===== config.mk =====
export PLATFORM = ihp-sg13g2
export DESIGN_NAME = log_encode_pipe
export DESIGN_NICKNAME = d
export VERILOG_FILES = /design/src/rtl/log_encode_pipe.sv
export SDC_FILE = /design/constraint.sdc
export NUM_CORES = 1
export LEC_CHECK = 0
export BUFFER_PORTS_ARGS = -buffer_cell sg13g2_buf_4
export CAP_MARGIN = 20
export CORE_UTILIZATION = 55
export CTS_CLUSTER_SIZE = 4
export DETAILED_ROUTE_END_ITERATION = 8
export GPL_TIMING_DRIVEN = 0
export PLACE_DENSITY = 0.77
export SYNTH_ARGS = -nofsm -noshare
export SYNTH_HDL_FRONTEND = slang
export SYNTH_SLANG_ARGS = --single-unit

===== constraint.sdc =====
create_clock -name clk -period 1.16 [get_ports clk]
set_input_delay 0.058 -clock clk [delete_from_list [all_inputs] [get_ports clk]]
set_output_delay 0.058 -clock clk [all_outputs]
set_load 0.01 [all_outputs]

===== src/rtl/log_encode_pipe.sv =====
`default_nettype none
// ============================================================================
//  Module      : log_encode_pipe
//  Description : Two-stage pipelined Mitchell logarithm encoder feeding a
//                log-domain adder. Each unsigned operand X is encoded as
//                {k, frac}. k is the leading-one index of X. frac holds the
//                bits below that leading one, left-aligned and truncated to
//                FRAC bits. For a divide, log_b is bitwise inverted and cin
//                is set, so that the adder forms log(A) - log(B).
//  Ports       : clk, rst (async, active-high)
//                in_valid/in_ready  : input handshake (in_ready is comb.)
//                in_a, in_b, in_op  : operands, 0 = multiply / 1 = divide
//                out_valid/out_ready: output handshake
//                log_a, log_b, cin, op_out, zero_a, zero_b : registered result
//  Revision    : 1.0  initial release
// ============================================================================
module log_encode_pipe #(
    parameter  int N    = 8,
    parameter  int FRAC = 5,
    localparam int LW   = $clog2(N) + FRAC
) (
    input  logic          clk,
    input  logic          rst,
    input  logic          in_valid,
    output logic          in_ready,
    input  logic [N-1:0]  in_a,
    input  logic [N-1:0]  in_b,
    input  logic          in_op,
    output logic          out_valid,
    input  logic          out_ready,
    output logic [LW-1:0] log_a,
    output logic [LW-1:0] log_b,
    output logic          cin,
    output logic          op_out,
    output logic          zero_a,
    output logic          zero_b
);

    localparam int             c_KW   = $clog2(N);
    // Width of the alignment vector: every bit below the MSB plus FRAC pad bits.
    localparam int             c_EW   = N - 1 + FRAC;
    localparam logic [c_KW-1:0] c_KMAX = c_KW'(N - 1);

    // ------------------------------------------------------------------------
    // Encoder: returns {zero_flag, k, frac}.
    // The bits below the MSB are placed above FRAC zero bits. That vector is
    // shifted left so that the leading one drops off its top. The top FRAC
    // bits then hold the left-aligned mantissa. Zero padding for short
    // mantissas comes for free. A zero input gives k = 0 and frac = 0.
    // ------------------------------------------------------------------------
    function automatic logic [LW:0] f_encode(input logic [N-1:0] x);
        logic [c_KW-1:0] k;
        logic [c_EW-1:0] ext;
        logic [FRAC-1:0] frac;
        k = '0;
        for (int i = 0; i < N; i++) begin
            if (x[i]) begin
                k = c_KW'(i);
            end
        end
        ext  = {x[N-2:0], {FRAC{1'b0}}} << (c_KMAX - k);
        frac = FRAC'(ext >> (N - 1));
        return {(x == '0), k, frac};
    endfunction

    // Stage 1 registers
    logic          r_s1_valid;
    logic [N-1:0]  r_s1_a;
    logic [N-1:0]  r_s1_b;
    logic          r_s1_op;

    // Stage 2 (output) registers
    logic          r_s2_valid;
    logic [LW-1:0] r_log_a;
    logic [LW-1:0] r_log_b;
    logic          r_cin;
    logic          r_op;
    logic          r_zero_a;
    logic          r_zero_b;

    logic          w_adv1;
    logic          w_adv2;
    logic [LW:0]   w_enc_a;
    logic [LW:0]   w_enc_b;

    // A stage may advance when it is empty or when the stage after it advances.
    assign w_adv2   = !r_s2_valid || out_ready;
    assign w_adv1   = !r_s1_valid || w_adv2;
    assign in_ready = w_adv1;

    always_comb begin
        w_enc_a = f_encode(r_s1_a);
        w_enc_b = f_encode(r_s1_b);
    end

    always_ff @(posedge clk or posedge rst) begin
        if (rst) begin
            r_s1_valid <= 1'b0;
            r_s1_a     <= '0;
            r_s1_b     <= '0;
            r_s1_op    <= 1'b0;
        end else if (w_adv1) begin
            r_s1_valid <= in_valid;
            // Payload only changes on a real accept, so that idle cycles leave it untouched.
            if (in_valid) begin
                r_s1_a  <= in_a;
                r_s1_b  <= in_b;
                r_s1_op <= in_op;
            end
        end
    end

    always_ff @(posedge clk or posedge rst) begin
        if (rst) begin
            r_s2_valid <= 1'b0;
            r_log_a    <= '0;
            r_log_b    <= '0;
            r_cin      <= 1'b0;
            r_op       <= 1'b0;
            r_zero_a   <= 1'b0;
            r_zero_b   <= 1'b0;
        end else if (w_adv2) begin
            r_s2_valid <= r_s1_valid;
            if (r_s1_valid) begin
                r_log_a  <= w_enc_a[LW-1:0];
                // Divide: the one's complement here, together with cin = 1,
                // makes the adder subtract log(B).
                r_log_b  <= r_s1_op ? ~w_enc_b[LW-1:0] : w_enc_b[LW-1:0];
                r_cin    <= r_s1_op;
                r_op     <= r_s1_op;
                r_zero_a <= w_enc_a[LW];
                r_zero_b <= w_enc_b[LW];
            end
        end
    end

    assign out_valid = r_s2_valid;
    assign log_a     = r_log_a;
    assign log_b     = r_log_b;
    assign cin       = r_cin;
    assign op_out    = r_op;
    assign zero_a    = r_zero_a;
    assign zero_b    = r_zero_b;

endmodule
`default_nettype wire


==> impl_metrics.tcl, run 1 <==
set metrics [dict create \
    outcome "complete, no violations" \
    crit_family "multiplexers" \
    setup_viol 0 \
    synth_area_leader_cell "dfrbpq_1" \
    grt_pass1_vias 1900 \
    grt_usage_pct 7.18 \
    cp-end-kind "flop" \
    wl_metal4_um 137 \
    final_nets 325 \
    die_w_um 119 \
    design.core.area_um2 6590 \
    max_cap_viol_count 0 \
    cp_max_fo 8 \
    tightest_slew_ps 220 \
    fmax_ghz 0.905 \
    stdcell_area_um2 4860 \
    synth-compound-area-share_pct 13.2 \
    ys_ff_latch 38 \
    drtIter0Drc 93 \
    drtAntennaViolNets 0 \
    grt_start_max_net_pins 9 \
    skew_ps 4.54 \
    routed_wl_mm 7.06 \
    yosys.area_share.xor_xnor_pct 1.13 \
    crit_slowest_cell "dfrbpq_1" \
    start_kind "flop" \
    first_pass_iters 4 \
    crit_top_cell "mux2_1" \
    vias 1819 \
    syn_area_per_cell_um2 17.0 \
    antennaDiodeCount 0 \
    ys.flop_type "dfrbpq_1" \
    netlist_area_um2 3840 \
    yosysSeqAreaShare_pct 48.5 \
    cp_data_arrival_time_ps 1210 \
    start_util_pct 58.2 \
    ys.warnings.count 1 \
    synth_comb_area_leader "simple AND/OR/NAND/NOR gates" \
    relSlewSlack_pct 91.2 \
    cts_sinks 38 \
    leakagePower_nw 145 \
    synth_cells 226 \
    rrSetupSlack_ps 60 \
    synth_mux_area_share_pct 12.4 \
    yosys.area_share.simple_pct 20.4 \
    post-place-ws_ps -119 \
    gr-total-overflow 0 \
    clkLatencyLatePin_ps 220 \
    grt_pass1_wl_mm 11.4 \
    path_cells "buf_4 -> buf_8 -> or2_1 -> a21o_1 -> nor2_1 -> mux2_1 -> mux2_1 -> nand2_1" \
    synth_top_area_share_pct 48.5 \
    place_area_um2 4540 \
    yosys-top-cells-area "dfrbpq_1 (48%), mux2_1 (11%), nand2_1 (4.5%), o21ai_1 (3.5%), nand2b_1 (3.1%)" \
    rsz0062_at_grt "no" \
    io_buffers 42 \
    slew_violations 0 \
    area_delta_synth_final_pct 26.7 \
    final.min_clock_period_ps 1100 \
    synth.distinct_cells 29 \
    wl_per_cell_um 23.2 \
    wl_metal2_mm 3.49 \
    drive_gt1_share_pct 27.3 \
    rows 21 \
    hpwl_mm 5.54 \
    die_area_um2 14100 \
    peakVddDrop_v 0.00614 \
    die_y_um 119 \
    fin_ws_ps 55.5 \
    antenna_found_initial 0 \
    hold_path_class "in2reg" \
    cp.required_ps 1270 \
    tap_cells 0 \
    metal3_length_mm 3.43 \
    power_density_nw_per_um2 782 \
    clk_path_buf_depth 2 \
    drc 0 \
    tritoncts "done" \
    drv_fanout 0 \
    layout_commonest_cell "buf_4" \
    path_buf_inv 2 \
    viasPerCell 5.98 \
    synth_nets 247 \
    crit_path_max_incr_delay_ps 170 \
    layout_common_cells "buf_4 (57), dfrbpq_1 (33), nand2_1 (23), mux2_1 (23), buf_1 (20)" \
    gp_congestion 0.498 \
    htree_num_levels 3 \
    crit_type "reg2reg" \
    hold_ws_ps 21.4 \
    cts_made_buffers 9 \
    timing.final.crit_share_pct 95.2 \
    ioPinCount 43 \
    clk_pin_slew_worst_paths_ps 40 \
    cts_root_buf "buf_4" \
    hold_viol_final 0 \
]
==> synth_stat cells (3+ instances only) <==
cell type,count
a221oi_1,5
xnor2_1,3
buf_1,3
nor2_2,3
nand3_1,11
nand2b_1,13
nor4_1,3
mux2_1,23
a22oi_1,10
o21ai_1,15
nand2_1,24
a21o_1,4
nor2_1,10
nor3_1,3
a21oi_1,12
or2_1,7
inv_1,15
nor2b_1,4
dfrbpq_1,38
mux2_2,3
buf_2,4
==> power breakdown <==
group / internal [mW] / total, mW / switching [mW]
clock: 0.289 / 0.567 / 0.278
sequential: 2.10 / 2.25 / 0.151
combinational: 0.554 / 0.982 / 0.429
==> stage by stage <==
| step | TNS (ps) | util [%] | cells | power (mW) |
|---|---|---|---|---|
| detailed placement | -2260 | 68.9 | 281 | 3.20 |
| finish | 0 | 73.8 | 304 | 3.80 |
| CTS | 0 | 72.1 | 297 | 3.78 |
| global route | 0 | 73.8 | 304 | 3.99 |
| floorplan | 0 | - | 226 | 2.77 |
| global placement | -2120 | 67.5 | 268 | 3.16 |
==> metal layers <==
metal	vias to the layer above	part of all wire, %	GRT usage (%)
Metal1	981	-	-
Metal2	803	49	17.6
Metal3	35	49	11.8
Metal4	0	1.9	0
Metal5	-	0	0
==> final cells by class <==
cell class	instances	area, µm²
clock buffer	9	131
sequential	38	1870
inverter	15	83.5
timing repair buffer	67	858
buffer	9	92.5
fill	294	1730
multi-input combinational	164	1820
clock inverter	2	10.9
==> final timing paths <==
kind / startpoint / end / cells after the start
max: r_s1_b[7]$_DFFE_PP0P_ / log_b[2]$_DFFE_PP0P_ / 8
min: in_b[2] / r_s1_b[2]$_DFFE_PP0P_ / 2
max reg2reg: r_s1_b[7]$_DFFE_PP0P_ / log_b[2]$_DFFE_PP0P_ / 8
min reg2reg: log_b[5]$_DFFE_PP0P_ / log_b[5]$_DFFE_PP0P_ / 2
max in group asynchronous: rst / r_s1_a[4]$_DFFE_PP0P_ / 4
min in group asynchronous: rst / zero_b$_DFFE_PP0P_ / 3
==> cells by family after synthesis <==
group	after synthesis
and+or+nand+nor	87
AOI/OAI and AO/OA	48
DFF	38
muxes	26
buffers and inverters	24
xor gates and xnor gates	3
==> repair_timing <==
item                                   4_1_cts  5_1_grt
resized for setup                            8       15
hold buffers                                 1        0
setup endpoints to repair                   25       24
setup buffers                                4        7
pin swaps                                    3        6
endpoints found under the hold margin        1        0
==> sequential cells by signal, summed over array words and instances (netlist names) <==
register / flops
r_s1_valid: 1
r_s1_a: 8
op_out: 1
r_s1_b: 8
log_a: 8
log_b: 8
zero_a: 1
zero_b: 1
r_s1_op: 1
out_valid: 1
No activity file was read; power rests on OpenSTA's default activity.
==> run 2: changes to the inputs <==
--- a/config.mk
+++ b/config.mk
@@ -7,11 +7,10 @@
 export LEC_CHECK = 0
 export BUFFER_PORTS_ARGS = -buffer_cell sg13g2_buf_4
 export CAP_MARGIN = 20
-export CORE_UTILIZATION = 55
+export CORE_UTILIZATION = 40
 export CTS_CLUSTER_SIZE = 4
 export DETAILED_ROUTE_END_ITERATION = 8
-export GPL_TIMING_DRIVEN = 0
-export PLACE_DENSITY = 0.77
+export PLACE_DENSITY = 0.58
 export SYNTH_ARGS = -nofsm -noshare
 export SYNTH_HDL_FRONTEND = slang
 export SYNTH_SLANG_ARGS = --single-unit
==> run 2 against run 1 <==
Against the previous run: sequential share of layout area grew 0.87 points; die area grew 26%; worst setup slack is essentially flat; global-route usage shrank 1.3 points; largest cell class unchanged; power shrank 1.2%; final cell count shrank 1.3%; register-to-register slack is essentially flat; non-clock buffer count shrank 4; via count grew 0.38%; combinational power shrank 3.5%; hold slack lost 1.4 ps.
==> impl_metrics.tcl, run 2 (synthesis results as in run 1) <==
set metrics [dict create \
    outcome "complete, no violations" \
    dp_cells 288 \
    peakVddDrop_v 0.00844 \
    grt_pass1_wl_mm 11.6 \
    cp_data_arrival_time_ps 1210 \
    slew_violations 0 \
    antenna_found_initial 0 \
    skew_ps 5.17 \
    final_cells 300 \
    final_nets 321 \
    die_area_um2 17700 \
    wl_per_cell_um 23.4 \
    leakagePower_nw 305 \
    cts_root_buf "buf_4" \
    crit_type "reg2reg" \
    clk_path_buf_depth 2 \
    drtIter0Drc 85 \
    cts_setup_buffers 0 \
    start_kind "flop" \
    rrSetupSlack_ps 60 \
    drv_fanout 0 \
    fin_ws_ps 55.1 \
    cp-end-kind "flop" \
    max_cap_viol_count 0 \
    power_density_nw_per_um2 791 \
    tritoncts "done" \
    nFillCells 539 \
    hold_depth 2 \
    final.setup.tns_ps 0 \
    r2r.worst_path.cells 6 \
    rows 25 \
    drive_gt1_share_pct 24.3 \
    drtAntennaViolNets 0 \
    cp_max_fo 6 \
    layout_commonest_cell "buf_4" \
    hold_viol_final 0 \
    cp.required_ps 1270 \
    die_w_um 133 \
    routed_wl_mm 7.02 \
    setup_viol 0 \
    first_pass_iters 4 \
    clk_pin_slew_worst_paths_ps 40 \
    place_area_um2 4580 \
    start_util_pct 41.7 \
    drc 0 \
    clkLatencyLatePin_ps 220 \
    grt_usage_pct 5.86 \
    design.core.area_um2 9210 \
    grt_pass1_vias 1935 \
    htree_num_levels 3 \
    gr-total-overflow 0 \
    io_buffers 42 \
    hpwl_mm 5.61 \
    area_delta_synth_final_pct 23.8 \
    hold_path_class "in2reg" \
    fmax_ghz 0.905 \
    relSlewSlack_pct 90.5 \
    multi_input_area_um2 1810 \
    layout_common_cells "buf_4 (51), dfrbpq_1 (34), buf_1 (25)" \
    ioPinCount 43 \
    cts_made_buffers 9 \
    regArea_um2 1870 \
    antennaDiodeCount 0 \
    grt_start_max_net_pins 9 \
    finalPower_mw 3.76 \
    die_y_um 133 \
    tightest_slew_ps 238 \
    gp_congestion 0.507 \
    rsz0062_at_grt "no" \
    tap_cells 0 \
    timing.final.crit_share_pct 95.2 \
    post-place-ws_ps 32.2 \
    final.min_clock_period_ps 1100 \
    viasPerCell 6.09 \
    stdcell_area_um2 4750 \
    vias 1826 \
    cts_sinks 38 \
]
run 2: final timing paths:
| check | startpoint | to |
|---|---|---|
| min reg2reg | log_b[7]$_DFFE_PP0P_ | log_b[7]$_DFFE_PP0P_ |
| min | in_b[7] | r_s1_b[7]$_DFFE_PP0P_ |
| max in group asynchronous | rst | r_s1_a[5]$_DFFE_PP0P_ |
| max reg2reg | r_s1_b[2]$_DFFE_PP0P_ | log_b[0]$_DFFE_PP0P_ |
| min in group asynchronous | rst | log_b[0]$_DFFE_PP0P_ |
| max | r_s1_b[2]$_DFFE_PP0P_ | log_b[0]$_DFFE_PP0P_ |
run 2: per-layer routing:
layer / global-route usage [%] / vias up / wire length, µm
Metal5: 0 / - / 0
Metal4: 0 / 0 / 120
Metal3: 10.3 / 24 / 3730
Metal2: 13.4 / 831 / 3180
Metal1: - / 971 / -
run 2: repair_timing:
item                                   in CTS  in global routing
endpoints found under the hold margin       1                  0
setup endpoints to repair                   0                 11
gates resized for setup                     0                  8
hold buffers                                1                  0
run 2: final cells by class:
class | count | area share, %
inverters | 15 | 1.76
clock inverters | 2 | 0.229
flip-flops and latches | 38 | 39.3
clock buffers | 9 | 2.75
repair buffers | 72 | 17.8
multi-input cells | 164 | 38.2
run 2: critical path, stage by stage, from the launching register on:
cell and delay, ps:
dfrbpq_2 200, nand2b_1 90, a21o_2 170, a21oi_2 110
mux2_2 220, or4_1 160, nand3_1 40
run 2: per-stage QoR:
step	util (%)	hold WS (ps)
2_1_floorplan	-	155
4_1_cts	51.4	12.1
3_3_place_gp	49.7	223
6_report	51.6	20.1
5_1_grt	51.6	4.95
3_5_place_dp	49.7	223
run 2: power breakdown:
group	internal [mW]	switching, mW	total, mW
clock network	0.289	0.282	0.571
logic	0.517	0.431	0.948
registers	2.10	0.136	2.24
total	2.91	0.848	3.76
==> run 3: changes to the inputs <==
--- a/config.mk
+++ b/config.mk
@@ -10,7 +10,7 @@
 export CORE_UTILIZATION = 40
 export CTS_CLUSTER_SIZE = 4
 export DETAILED_ROUTE_END_ITERATION = 8
-export PLACE_DENSITY = 0.58
+export PLACE_DENSITY = 0.61
 export SYNTH_ARGS = -nofsm -noshare
 export SYNTH_HDL_FRONTEND = slang
 export SYNTH_SLANG_ARGS = --single-unit
==> constraint.sdc (replaced) <==
create_clock -name clk -period 1 [get_ports clk]
set_input_delay 0.05 -clock clk [delete_from_list [all_inputs] [get_ports clk]]
set_output_delay 0.05 -clock clk [all_outputs]
set_load 0.01 [all_outputs]
==> run 3 against run 2 <==
Against the previous run: combinational power rose by 36%; worst setup slack got worse by 100 ps; sequential share of layout area fell by 4.8 points; register-to-register slack got worse by 100 ps; the flow now finishes with violations (setup timing); routed wire length rose by 9.1%.
==> impl_metrics.tcl, run 3 (synthesis results as in run 1) <==
set metrics [dict create \
    grt_pass1_vias 2037 \
    p_seq_share_pct 56.4 \
    design.core.area_um2 9210 \
    peakVddDrop_v 0.0108 \
    rows 25 \
    cp-end-kind "flop" \
    die_w_um 133 \
    failed_checks "setup timing" \
    cp.required_ps 1110 \
    rsz0062_at_grt "yes" \
    cp_data_arrival_time_ps 1160 \
    tritoncts "done" \
    die_y_um 133 \
    drive_gt1_share_pct 28.6 \
    hold_viol_final 0 \
    postLayoutCoreUtil_pct 59.1 \
    final_cells 357 \
    slew_violations 0 \
    p_clk_share_pct 15.6 \
    start_util_pct 41.7 \
    ioPinCount 43 \
    place_area_um2 4840 \
    p_int_mw 3.53 \
    drv_fanout 0 \
    outcome "finished, violations left" \
    clkLatencyLatePin_ps 240 \
    finalPower_mw 4.61 \
    leakagePower_nw 274 \
    power_density_nw_per_um2 848 \
    cp_max_fo 4 \
    viasPerCell 5.59 \
    layout_common_cells "buf_4 (55), buf_1 (53), dfrbpq_1 (28)" \
    max_cap_viol_count 0 \
    vias 1997 \
    grt_usage_pct 6.09 \
    post-place-ws_ps -47.9 \
    antenna_found_initial 0 \
    first_pass_iters 4 \
    crit_type "reg2reg" \
    die_area_um2 17700 \
    final.min_clock_period_ps 1050 \
    setup_viol 7 \
    gp_congestion 0.509 \
    drc 0 \
    clk_path_buf_depth 2 \
    drtIter0Drc 126 \
    relSlewSlack_pct 90.5 \
    io_buffers 42 \
    fmax_ghz 0.956 \
    routed_wl_mm 7.66 \
    fin_ws_ps -46.1 \
    cts_made_buffers 9 \
    grt_start_max_net_pins 9 \
    dp_cells 317 \
    grt_pass1_wl_mm 12.0 \
    antennaDiodeCount 0 \
    start_kind "flop" \
    gr-total-overflow 0 \
    skew_ps 9.72 \
    tightest_slew_ps 239 \
    hold_path_class "in2reg" \
    swShare_pct 23.3 \
    layout_commonest_cell "buf_4" \
    htree_num_levels 3 \
    area_delta_synth_final_pct 41.6 \
    clk_pin_slew_worst_paths_ps 50 \
    tap_cells 0 \
    timing.final.crit_share_pct 105 \
    cts_sinks 38 \
    power.switching_mw 1.08 \
    final_nets 376 \
    cts_root_buf "buf_4" \
    wl_per_cell_um 21.5 \
    combPwrFrac_pct 28.0 \
    hpwl_mm 5.95 \
    drtAntennaViolNets 0 \
    stdcell_area_um2 5440 \
]
## run 3: cell count changes in the layout (fill, tap and decap cells not counted), moves of 3 or more
cell | previous run | this run
dfrbpq_2 | 4 | 10
buf_1 | 25 | 53
buf_2 | 4 | 11
dfrbpq_1 | 34 | 28
nand2_1 | 23 | 20
nand2_2 | 2 | 5
buf_4 | 51 | 55
dlygate4sd3_1 | 1 | 17
## run 3: final cells by class
class	count	area (µm²)
clock buffer	11	145
clock inverter	2	10.9
fill	513	3770
inverter	15	90.7
multi-input combinational	164	1850
sequential	38	1880
timing repair buffer	127	1460
## run 3: power by group through the flow
stage / sequential [mW] / clock [mW] / combinational, mW
after global routing: 2.63 / 0.801 / 1.42
after detailed placement: 2.62 / 0 / 1.20
after floorplan: 2.63 / 0 / 0.590
final: 2.60 / 0.719 / 1.29
after global placement: 2.61 / 0 / 1.18
after CTS: 2.60 / 0.748 / 1.23
## run 3: critical path, stage by stage, from the launching register on
cell and delay, ps:
dfrbpq_2 200, or2_1 120, a21o_1 180, nand2_2 70
mux2_2 150, or4_1 160, nand3_1 40
## run 3: final timing paths
kind	startpoint	endpoint	slack (ps)	depth (start not counted)
max in group asynchronous	rst	log_a[0]$_DFFE_PP0P_	530	4
setup / recovery	r_s1_b[2]$_DFFE_PP0P_	log_b[0]$_DFFE_PP0P_	-50	6
hold / removal	in_a[2]	r_s1_a[2]$_DFFE_PP0P_	20	2
min in group asynchronous	rst	out_valid$_DFFE_PP0P_	140	2
setup reg to reg	r_s1_b[2]$_DFFE_PP0P_	log_b[0]$_DFFE_PP0P_	-50	6
hold reg to reg	log_b[6]$_DFFE_PP0P_	log_b[6]$_DFFE_PP0P_	290	2
## run 3: metrics by stage
step / hold WS [ps] / TNS [ps]
global route: 2.74 / -935
CTS: 0.345 / -119
finish: 16.7 / -206
floorplan: 147 / -47.9
global placement: 214 / -31.8
detailed placement: 217 / -206
## run 3: routing by layer
metal	vias up	wire length, µm	part of all wire (%)	GRT usage [%]
Metal4	2	83	1.1	0
Metal2	888	4000	52	14.6
Metal3	20	3580	47	10.2
Metal5	-	5	0.065	0
Metal1	1087	-	-	-
## run 3: what timing repair did
| action | in CTS | in global routing |
|---|---|---|
| setup buffers | 3 | 8 |
| resized for setup | 4 | 22 |
| endpoints found under the setup margin | 8 | 31 |
| hold buffers | 6 | 11 |
| endpoints found under the hold margin | 6 | 11 |
| pin swaps | 3 | 14 |
